$ cat src/rtl/bcd_pkg.sv
// Shared sizing and state encoding for the sequential BCD-to-binary converter.
package bcd_pkg;
    localparam int NDIG = 12;
    localparam int DIGW = 5;
    localparam int BW   = 40;

    typedef enum logic [1:0] {
        IDLE  = 2'd0,
        SHIFT = 2'd1,
        DONE  = 2'd2
    } state_t;
endpackage

$ cat src/rtl/bcd_sub3.sv
// Reverse double-dabble nibble correction: take 3 off any digit that reached 8 or more.
module bcd_sub3 (
    input  logic [3:0] i_nib,
    output logic [3:0] o_nib
);
    assign o_nib = (i_nib >= 4'd8) ? i_nib - 4'd3 : i_nib;
endmodule

$ cat src/rtl/bcd_to_bin_seq.sv
// Sequential BCD-to-binary converter: one bit per cycle, reverse double-dabble.
// The first SHIFT cycle only resolves the digit check, so the BW shifts start one cycle later.
module bcd_to_bin_seq #(
    parameter int NDIG = bcd_pkg::NDIG,
    parameter int BW   = bcd_pkg::BW
) (
    input  logic                          CLK,
    input  logic                          RST,
    input  logic                          START,
    input  logic [bcd_pkg::DIGW*NDIG-1:0] DIGITS,
    output logic                          BUSY,
    output logic                          VALID,
    output logic                          ERR,
    output logic [BW-1:0]                 BIN
);
    import bcd_pkg::*;

    localparam int CW = $clog2(BW + 1);

    state_t              r_state;
    state_t              w_next;
    logic [4*NDIG-1:0]   r_bcd;
    logic [BW-1:0]       r_work;
    logic [CW-1:0]       r_cnt;
    logic                r_bad;
    logic [BW-1:0]       r_bin;
    logic                r_err;

    logic [4*NDIG-1:0]   w_nib_in;
    logic [NDIG-1:0]     w_fld_bad;
    logic [4*NDIG-1:0]   w_bcd_shr;
    logic [4*NDIG-1:0]   w_bcd_nxt;
    logic [BW-1:0]       w_work_nxt;
    logic                w_last;

    assign w_bcd_shr  = {1'b0, r_bcd[4*NDIG-1:1]};
    assign w_work_nxt = {r_bcd[0], r_work[BW-1:1]};
    assign w_last     = (r_cnt == CW'(BW));

    for (genvar g = 0; g < NDIG; g++) begin : g_dig
        assign w_nib_in[4*g +: 4] = DIGITS[DIGW*g +: 4];
        assign w_fld_bad[g]       = (DIGITS[DIGW*g +: DIGW] > DIGW'(9));

        bcd_sub3 u_sub3 (
            .i_nib (w_bcd_shr[4*g +: 4]),
            .o_nib (w_bcd_nxt[4*g +: 4])
        );
    end

    always_ff @(posedge CLK) begin
        if (!RST) r_state <= IDLE;
        else      r_state <= w_next;
    end

    always_comb begin
        w_next = r_state;
        case (r_state)
            IDLE:    if (START) w_next = SHIFT;
            SHIFT:   if ((r_cnt == '0 && r_bad) || w_last) w_next = DONE;
            DONE:    w_next = IDLE;
            default: w_next = IDLE;
        endcase
    end

    always_ff @(posedge CLK) begin
        if (!RST) begin
            r_bcd  <= '0;
            r_work <= '0;
            r_cnt  <= '0;
            r_bad  <= 1'b0;
            r_bin  <= '0;
            r_err  <= 1'b0;
        end else begin
            case (r_state)
                IDLE: if (START) begin
                    r_bcd  <= w_nib_in;
                    r_bad  <= |w_fld_bad;
                    r_work <= '0;
                    r_cnt  <= '0;
                end
                SHIFT: begin
                    if (r_cnt == '0) begin
                        // Check cycle: an illegal request skips every shift.
                        if (r_bad) begin
                            r_bin <= '0;
                            r_err <= 1'b1;
                        end else begin
                            r_cnt <= CW'(1);
                        end
                    end else begin
                        r_bcd  <= w_bcd_nxt;
                        r_work <= w_work_nxt;
                        r_cnt  <= r_cnt + CW'(1);
                        if (w_last) begin
                            r_bin <= w_work_nxt;
                            r_err <= 1'b0;
                        end
                    end
                end
                default: ;
            endcase
        end
    end

    assign BUSY  = (r_state != IDLE);
    assign VALID = (r_state == DONE);
    assign ERR   = r_err;
    assign BIN   = r_bin;
endmodule

$ cat config.mk
export PLATFORM = asap7
export DESIGN_NAME = bcd_to_bin_seq
export DESIGN_NICKNAME = d
export VERILOG_FILES = /design/src/rtl/bcd_pkg.sv /design/src/rtl/bcd_sub3.sv /design/src/rtl/bcd_to_bin_seq.sv
export SDC_FILE = /design/constraint.sdc
export NUM_CORES = 1
export LEC_CHECK = 0
export BUFFER_PORTS_ARGS = -buffer_cell BUFx4_ASAP7_75t_R
export CAP_MARGIN = 25
export CORE_UTILIZATION = 35
export CORNER = TC
export DETAILED_ROUTE_END_ITERATION = 12
export PLACE_DENSITY = 0.59
export SLEW_MARGIN = 20
export SYNTH_ARGS = -nofsm -noshare
export SYNTH_HDL_FRONTEND = slang
export SYNTH_HIERARCHICAL = 1
export SYNTH_MINIMUM_KEEP_SIZE = 0
export SYNTH_SLANG_ARGS = --single-unit
$ cat constraint.sdc
# times in ps, capacitances in fF
create_clock -name CLK -period 495 [get_ports CLK]
set_clock_uncertainty 10 [all_clocks]
set_input_delay 99 -clock CLK [delete_from_list [all_inputs] [get_ports CLK]]
set_output_delay 99 -clock CLK [all_outputs]
set_load 5 [all_outputs]
==> impl_metrics.tcl, run 1 <==
set metrics [dict create \
    final_util 0.414 \
    initial_core_util 0.356 \
    postCtsSetupBuffers 0 \
    crit_buf_inv 2 \
    cp.arrival_ps 306 \
    ys_ff_latch 137 \
    multi_input_area_um2 51.3 \
    hold_ws_ps 49.0 \
    dieArea_um2 370 \
    hold_path_class "register to register" \
    grt_max_degree 88 \
    routed_wl_um 2190 \
    cp_slowest_cell "DFFHQNx2" \
    placed_area_um2 114 \
    area_growth_pct 16.4 \
    post_drt_via_cell_ratio 7.17 \
    yosysWarnings 44 \
    coreArea_um2 292 \
    clockBufferDepth 2 \
    rr_worst_depth 6 \
    die_x_um 19.2 \
    die-height_um 19.2 \
    cp-start-kind "register" \
    yosysTopAreaCell "DFFHQNx1" \
    cts-hold-fix-buffers 0 \
    stdcell_area_um2 121 \
    slew_viol_final 0 \
    clk_pin_slew_worst_paths_ps 19 \
    cts-root-buf "BUFx4" \
    cts_resized 0 \
    worst_pin_slew_ps 149 \
    crit_path_max_fanout 25 \
    cp-endpoint "BUSY" \
    path_class "register to output port" \
    min_period_ps 415 \
    wire_per_inst_um 2.04 \
    synth_common_cells "139 x INVx1, 137 x DFFHQNx1, 113 x AO21x1, 59 x BUFx2, 57 x AND2x2" \
    slew_headroom 0.534 \
    gr-total-overflow 0 \
    layout-drive-gt1-share 0.341 \
    netlist_instances 864 \
    drc 0 \
    rsz0062_at_grt "false" \
    worst_slack_ps 79.9 \
    postRouteAntennaNets 0 \
    status "finished, final reports clean" \
    yosysMostFrequentCell "INVx1" \
    grt_use_m3 0.139 \
    gr-usage-m2 0.172 \
    gp_congestion 0.515 \
    netlist_area_um2 104 \
    fill_cells 1468 \
    ir_worst_vdd_mv 2.23 \
    dr.pass1.iters 4 \
    final_nets 997 \
    grt_pass1_wl_um 3480 \
    clkLatencyLatePin_ps 85 \
    ys_seq_area_frac 0.384 \
    finalCritPeriodShare 0.839 \
    worst_setup_path_end_kind "output port" \
    setup_tns_ps 0 \
    initialDrtViolationCount 269 \
    place_ws_ps 113 \
    cp_cell_sequence "BUFx3 > NAND2x1 > BUFx4" \
    dpl.hpwl_um 1380 \
    max_freq_ghz 2.41 \
    cts.sinks 137 \
    setup_viol 0 \
    cp-startpoint "r_state[1]" \
    first_global_vias 6943 \
    p_leak_nw 117 \
    regArea_um2 40.0 \
    async_flop_share 0 \
    dp.cells 1039 \
    rows 63 \
    synth-main-ff-cell "DFFHQNx1" \
    stdcell_count 1073 \
    synth_top_cells_by_area "DFFHQNx1 38%, AO21x1 9.5%, INVx1 5.8%" \
    cp_top_family "flip-flops" \
    synth_area_per_cell_um2 0.120 \
    rr_startpoint "r_state[1]" \
    portBuffers 105 \
    h-tree-depth 4 \
    r2r_end "BIN[21]" \
    hold_viol 0 \
    power.total_mw 0.863 \
    synthDistinctLibCells 33 \
    required_ps 386 \
    vias 7697 \
    synthDominantCellAreaShare 0.384 \
    num_antenna_cells 0 \
    gr-max-usage-layer "M2" \
    io_pins 106 \
    m4_usage 0.0289 \
    p_per_area_nw_per_um2 7130 \
    grt_usage 0.0726 \
    cts_tree "done" \
    critPathMaxStageDelay_ps 98 \
    drv_cap 0 \
    cp_num_cells 3 \
    numCtsBuffers 17 \
    reg2reg_slack_ps 112 \
]
flip-flops by register name (all words and copies together) (netlist names):
| signal | cells |
|---|---|
| ERR | 1 |
| BIN | 40 |
| r_work | 39 |
| r_state | 2 |
| r_bad | 1 |
| r_cnt | 6 |
| r_bcd | 48 |
kinds of logic after synthesis:
group / Yosys count / synth area share
DFF: 137 / 0.384
other: 1 / 0.000421
xor gates and xnor gates: 36 / 0.0572
buffers and inverters: 223 / 0.122
AOI/OAI and AO/OA: 230 / 0.227
and+or+nand+nor: 237 / 0.209
placed cells by master (no fill, tap or decap), types with 5 or more instances in the layout:
cell type / n
INVx1: 138
BUFx3: 8
DFFHQNx1: 136
OR3x1: 50
AO21x1: 113
XNOR2x1: 12
AND4x1: 40
BUFx4: 106
AND3x1: 54
NAND2x1: 15
AND2x2: 57
INVx2: 13
XNOR2x2: 12
OA211x2: 49
BUFx10: 17
AO32x1: 43
BUFx6f: 5
XOR2x2: 12
OR4x1: 5
OA21x2: 18
metal layers:
metal	wire length [um]	vias up
M7	0	-
M6	0	0
M5	44	0
M4	216	47
M3	1010	402
M2	922	4163
M1	-	3085
how the worst min path moves through the flow:
stage / start / depth (start not counted) / to
floorplan: r_work[1] / 2 / BIN[0]
global placement: r_work[4] / 2 / BIN[3]
detailed placement: r_work[4] / 2 / BIN[3]
CTS: r_work[9] / 2 / BIN[8]
global route: r_work[36] / 2 / BIN[35]
finish: r_work[38] / 2 / BIN[37]
cell type report:
cell class                      instances  share of cell area
Clock buffer                           18              0.0295
Clock inverter                         14              0.0231
Inverter                              151              0.0561
Multi-Input combinational cell        503               0.424
Sequential cell                       137               0.330
Tap cell                              126              0.0304
Tie cell                                4             0.00145
Timing Repair Buffer                  120               0.106
worst reg2reg max path: cells and delay by family (launching register included):
kind,cells,stage delay (ps)
AOI/OAI and AO/OA,2,79
buffers and inverters,3,143
DFF,1,96
and+or+nand+nor,1,49
power breakdown:
group	switching, mW	internal (mW)
registers	0.00494	0.348
clock network	0.168	0.172
logic	0.0823	0.0876
Power figures use the tool's default switching activity.
==> inputs of run 2 (changes only) <==
Clock period 495 ps to 386 ps, I/O delays scaled along.
==> impl_metrics.tcl, run 2 (synthesis results as in run 1) <==
set metrics [dict create \
    max_freq_ghz 2.69 \
    intPower_mw 0.824 \
    die-height_um 19.2 \
    reg2reg_slack_ps 64 \
    dp.cells 1047 \
    wire_per_inst_um 2.03 \
    dpl.hpwl_um 1430 \
    power.switching_mw 0.307 \
    portBuffers 105 \
    worst_setup_path_end_kind "output port" \
    postCtsSetupBuffers 0 \
    status "finished, final reports clean" \
    slew_headroom 0.655 \
    clockBufferDepth 2 \
    drv_cap 0 \
    setup_tns_ps 0 \
    p_per_area_nw_per_um2 9340 \
    cp_slowest_cell "DFFHQNx2" \
    cts_tree "done" \
    clkPwrFrac 0.406 \
    cp-startpoint "r_state[1]" \
    grt_pass1_wl_um 3440 \
    largest_register "r_bcd" \
    hold_depth 3 \
    critPathMaxStageDelay_ps 71 \
    routed_wl_um 2190 \
    cp_top_family "buffers and inverters" \
    comb_power_share 0.194 \
    finalCritPeriodShare 0.963 \
    final_nets 1003 \
    layout_common_cells "138 x INVx1, 136 x DFFHQNx1, 113 x AO21x1" \
    cts-root-buf "BUFx4" \
    clkLatencyLatePin_ps 85 \
    gr-total-overflow 0 \
    initialDrtViolationCount 290 \
    cts.sinks 137 \
    area_growth_pct 16.5 \
    r2r_end "r_bcd[41]" \
    io_pins 106 \
    initial_core_util 0.356 \
    hold_viol 0 \
    coreArea_um2 292 \
    rsz0062_at_grt "false" \
    vias 7691 \
    layout_commonest_cell "INVx1" \
    rows 63 \
    cp-start-kind "register" \
    gp_congestion 0.517 \
    drc 0 \
    grt_usage 0.0721 \
    cp.arrival_ps 284 \
    crit_buf_inv 2 \
    rr_startpoint "r_cnt[2]" \
    worst_pin_slew_ps 110 \
    stdcell_count 1079 \
    sw_frac_of_total 0.272 \
    post_drt_via_cell_ratio 7.13 \
    required_ps 299 \
    rr_worst_depth 5 \
    num_antenna_cells 0 \
    path_class "register to output port" \
    numCtsBuffers 17 \
    dieArea_um2 370 \
    holdPathEnd "r_bcd[28]" \
    layout-drive-gt1-share 0.345 \
    crit_path_max_fanout 40 \
    dr.pass1.iters 4 \
    largest_register_ffs 48 \
    first_global_vias 7000 \
    ir_worst_vdd_mv 3.13 \
    cp_cell_sequence "BUFx5 > NAND2x1 > BUFx4" \
    slew_viol_final 0 \
    hold_path_class "input port to register" \
    postRouteAntennaNets 0 \
    h-tree-depth 4 \
    die_x_um 19.2 \
    setup_viol 0 \
    grt_max_degree 67 \
    hold_start "DIGITS[35]" \
    p_seq_frac 0.400 \
    clk_pin_slew_worst_paths_ps 16 \
    min_period_ps 372 \
    p_leak_nw 117 \
]
==> run 2: cell types whose count changed in the layout (fill, tap and decap cells not counted) <==
| cell | before | now |
|---|---|---|
| BUFx3 | 8 | 14 |
| INVx8 | 3 | 0 |
| BUFx16f | 2 | 0 |
| BUFx24 | 0 | 2 |
| CKINVDCx6p67 | 3 | 1 |
| INVx3 | 0 | 2 |
| BUFx2 | 0 | 1 |
| BUFx5 | 0 | 1 |
| BUFx6f | 5 | 6 |
| CKINVDCx5p33 | 1 | 2 |
| CKINVDCx8 | 1 | 0 |
==> run 2: metrics by stage <==
stage                     utilization  worst slack, ps  cell area, um2  hold WS [ps]  power, mW
after floorplan                     -              101             104          52.0      0.655
after global placement          0.393             79.5             115          52.7      0.685
after detailed placement        0.393             76.4             115          53.1      0.686
after CTS                       0.415             1.13             121          37.6       1.14
after global routing            0.415             2.12             121          33.6       1.16
final                           0.415             14.4             121          39.3       1.13
==> run 2: worst max-delay path by stage <==
stage	cells after the start	slack [ps]	endpoint
after floorplan	5	101	r_bcd[46]
after global placement	5	79	BIN[9]
after detailed placement	5	76	BIN[1]
after CTS	3	1	BUSY
after global routing	3	2	BUSY
final	3	14	BUSY
==> run 2: worst register-to-register path: cells and delay by family (launching register included) <==
family / cells / stage delay [ps]
flip-flops: 1 / 65
AND/OR/NAND/NOR: 2 / 114
buffers and inverters: 1 / 50
AO/OA/AOI/OAI: 2 / 75
==> run 2: layout make-up <==
class / count / area [um2]
tie cells: 4 / 0.175
flip-flops and latches: 137 / 40.0
inverters: 151 / 6.79
fillers: 1484 / 171
clock inverters: 11 / 1.81
well taps: 126 / 3.67
repair buffers: 126 / 12.9
multi-input cells: 503 / 51.3
clock buffers: 21 / 4.52
==> run 2: power groups by stage <==
stage               clock network [mW]  registers, mW  logic [mW]
CTS                              0.465          0.453       0.220
floorplan                            0          0.466       0.189
finish                           0.459          0.453       0.220
global route                     0.480          0.453       0.230
global placement                     0          0.467       0.219
detailed placement                   0          0.467       0.219
==> run 2: what timing repair did <==
action / 4_1_cts / 5_1_grt
resized for setup: 0 / 3
hold buffers: 0 / 0
hold endpoints to repair: 0 / 0
setup endpoints to repair: 0 / 1
==> run 2: layer usage <==
metal	track usage	up-vias	wire length [um]	share of wire
M1	-	3096	-	-
M7	0	-	0	0
M4	0.0231	52	187	0.085
M6	0	0	0	0
M5	0.0194	0	55	0.025
M3	0.134	387	994	0.45
M2	0.177	4156	951	0.43
==> inputs of run 3 (changes only) <==
Settings changed: CORE_MARGIN set to 1.5.
Clock period 386 ps to 480 ps, I/O delays scaled along.
==> impl_metrics.tcl, run 3 (synthesis results as in run 1) <==
set metrics [dict create \
    drc 0 \
    cts_tree "done" \
    largest_register "r_bcd" \
    grt_pass1_wl_um 3500 \
    hold_path_class "register to register" \
    gp_congestion 0.514 \
    post_drt_via_cell_ratio 7.03 \
    p_per_area_nw_per_um2 7550 \
    finalCritPeriodShare 0.858 \
    required_ps 374 \
    cts-root-buf "BUFx4" \
    initialDrtViolationCount 184 \
    dpl.hpwl_um 1420 \
    dr.pass1.iters 4 \
    wl_m2_um 984 \
    h-tree-depth 4 \
    min_period_ps 412 \
    hold_viol 0 \
    rsz0062_at_grt "false" \
    routed_wl_um 2210 \
    area_growth_pct 16.0 \
    layout_commonest_cell "INVx1" \
    coreArea_um2 292 \
    first_global_vias 6843 \
    power.total_mw 0.910 \
    postCtsSetupBuffers 0 \
    postRouteAntennaNets 0 \
    crit_path_max_fanout 92 \
    hold_start "r_work[35]" \
    slew_headroom 0.294 \
    fill_cells 1434 \
    rows 63 \
    setup_tns_ps 0 \
    grt_max_degree 93 \
    cts-hold-fix-buffers 0 \
    place_ws_ps 122 \
    largest_register_ffs 48 \
    dieArea_um2 409 \
    num_antenna_cells 0 \
    grt_usage 0.0654 \
    gr-total-overflow 0 \
    rr_startpoint "r_state[1]" \
    numCtsBuffers 17 \
    die-height_um 20.2 \
    final_nets 996 \
    path_class "register to output port" \
    cp.arrival_ps 306 \
    wire_per_inst_um 2.06 \
    ir_worst_vdd_mv 2.49 \
    max_freq_ghz 2.43 \
    cts_resized 0 \
    clockBufferDepth 2 \
    worst_slack_ps 68.4 \
    die_x_um 20.2 \
    clkLatencyLatePin_ps 85 \
    io_pins 106 \
    worst_setup_path_end_kind "output port" \
    cts.sinks 137 \
    p_leak_nw 117 \
    wl_m3_um 975 \
    cp-startpoint "r_state[1]" \
    layout_common_cells "138 x INVx1, 136 x DFFHQNx1, 113 x AO21x1" \
    status "finished, final reports clean" \
    setup_viol 0 \
    slew_viol_final 0 \
    clk_pin_slew_worst_paths_ps 17 \
    drv_cap 0 \
    layout-drive-gt1-share 0.340 \
    portBuffers 105 \
    worst_pin_slew_ps 226 \
    vias 7538 \
    cp-start-kind "register" \
    initial_core_util 0.356 \
    m4_length_um 194 \
]
-- run 3: worst paths after layout --
| path | to | slack [ps] | depth (start not counted) |
|---|---|---|---|
| setup reg to reg | r_bcd[37] | 103 | 5 |
| hold / removal | BIN[34] | 48 | 2 |
| setup / recovery | BUSY | 68 | 3 |
| hold reg to reg | BIN[34] | 48 | 2 |
-- run 3: cell type report --
| class | instances | area (um2) | share of cell area |
|---|---|---|---|
| sequential | 137 | 40.0 | 0.332 |
| clock inverter | 11 | 1.79 | 0.0149 |
| inverter | 151 | 6.79 | 0.0564 |
| multi-input combinational | 503 | 51.3 | 0.425 |
| tie | 4 | 0.175 | 0.00145 |
| clock buffer | 21 | 4.52 | 0.0375 |
| tap | 126 | 3.67 | 0.0305 |
| timing repair buffer | 119 | 12.3 | 0.102 |
-- run 3: worst max-delay path, cell delays in order (launching register included) --
cell and delay [ps]:
DFFHQNx2 63, BUFx6f 52, NAND2x1 45, BUFx4 41
-- run 3: layer usage --
| metal | part of all wire | GRT usage | vias up |
|---|---|---|---|
| M5 | 0.025 | 0.0154 | 0 |
| M6 | 0 | 0 | 0 |
| M3 | 0.44 | 0.117 | 353 |
| M4 | 0.088 | 0.0260 | 47 |
| M7 | 0 | 0 | - |
| M1 | - | - | 3087 |
| M2 | 0.45 | 0.163 | 4051 |
-- run 3: power breakdown --
group | switching [mW] | internal, mW | total (mW)
sequential | 0.00458 | 0.360 | 0.364
clock | 0.158 | 0.212 | 0.370
combinational | 0.0851 | 0.0898 | 0.175
total | 0.248 | 0.662 | 0.910
-- run 3: metrics by stage --
stage / util / hold slack (ps) / instance area, um2 / std cells
2_1_floorplan: - / 52.0 / 104 / 867
5_1_grt: 0.413 / 52.5 / 121 / 1072
4_1_cts: 0.413 / 49.4 / 121 / 1072
6_report: 0.413 / 48.5 / 121 / 1072
3_3_place_gp: 0.390 / 52.8 / 114 / 1037
3_5_place_dp: 0.391 / 53.4 / 114 / 1040
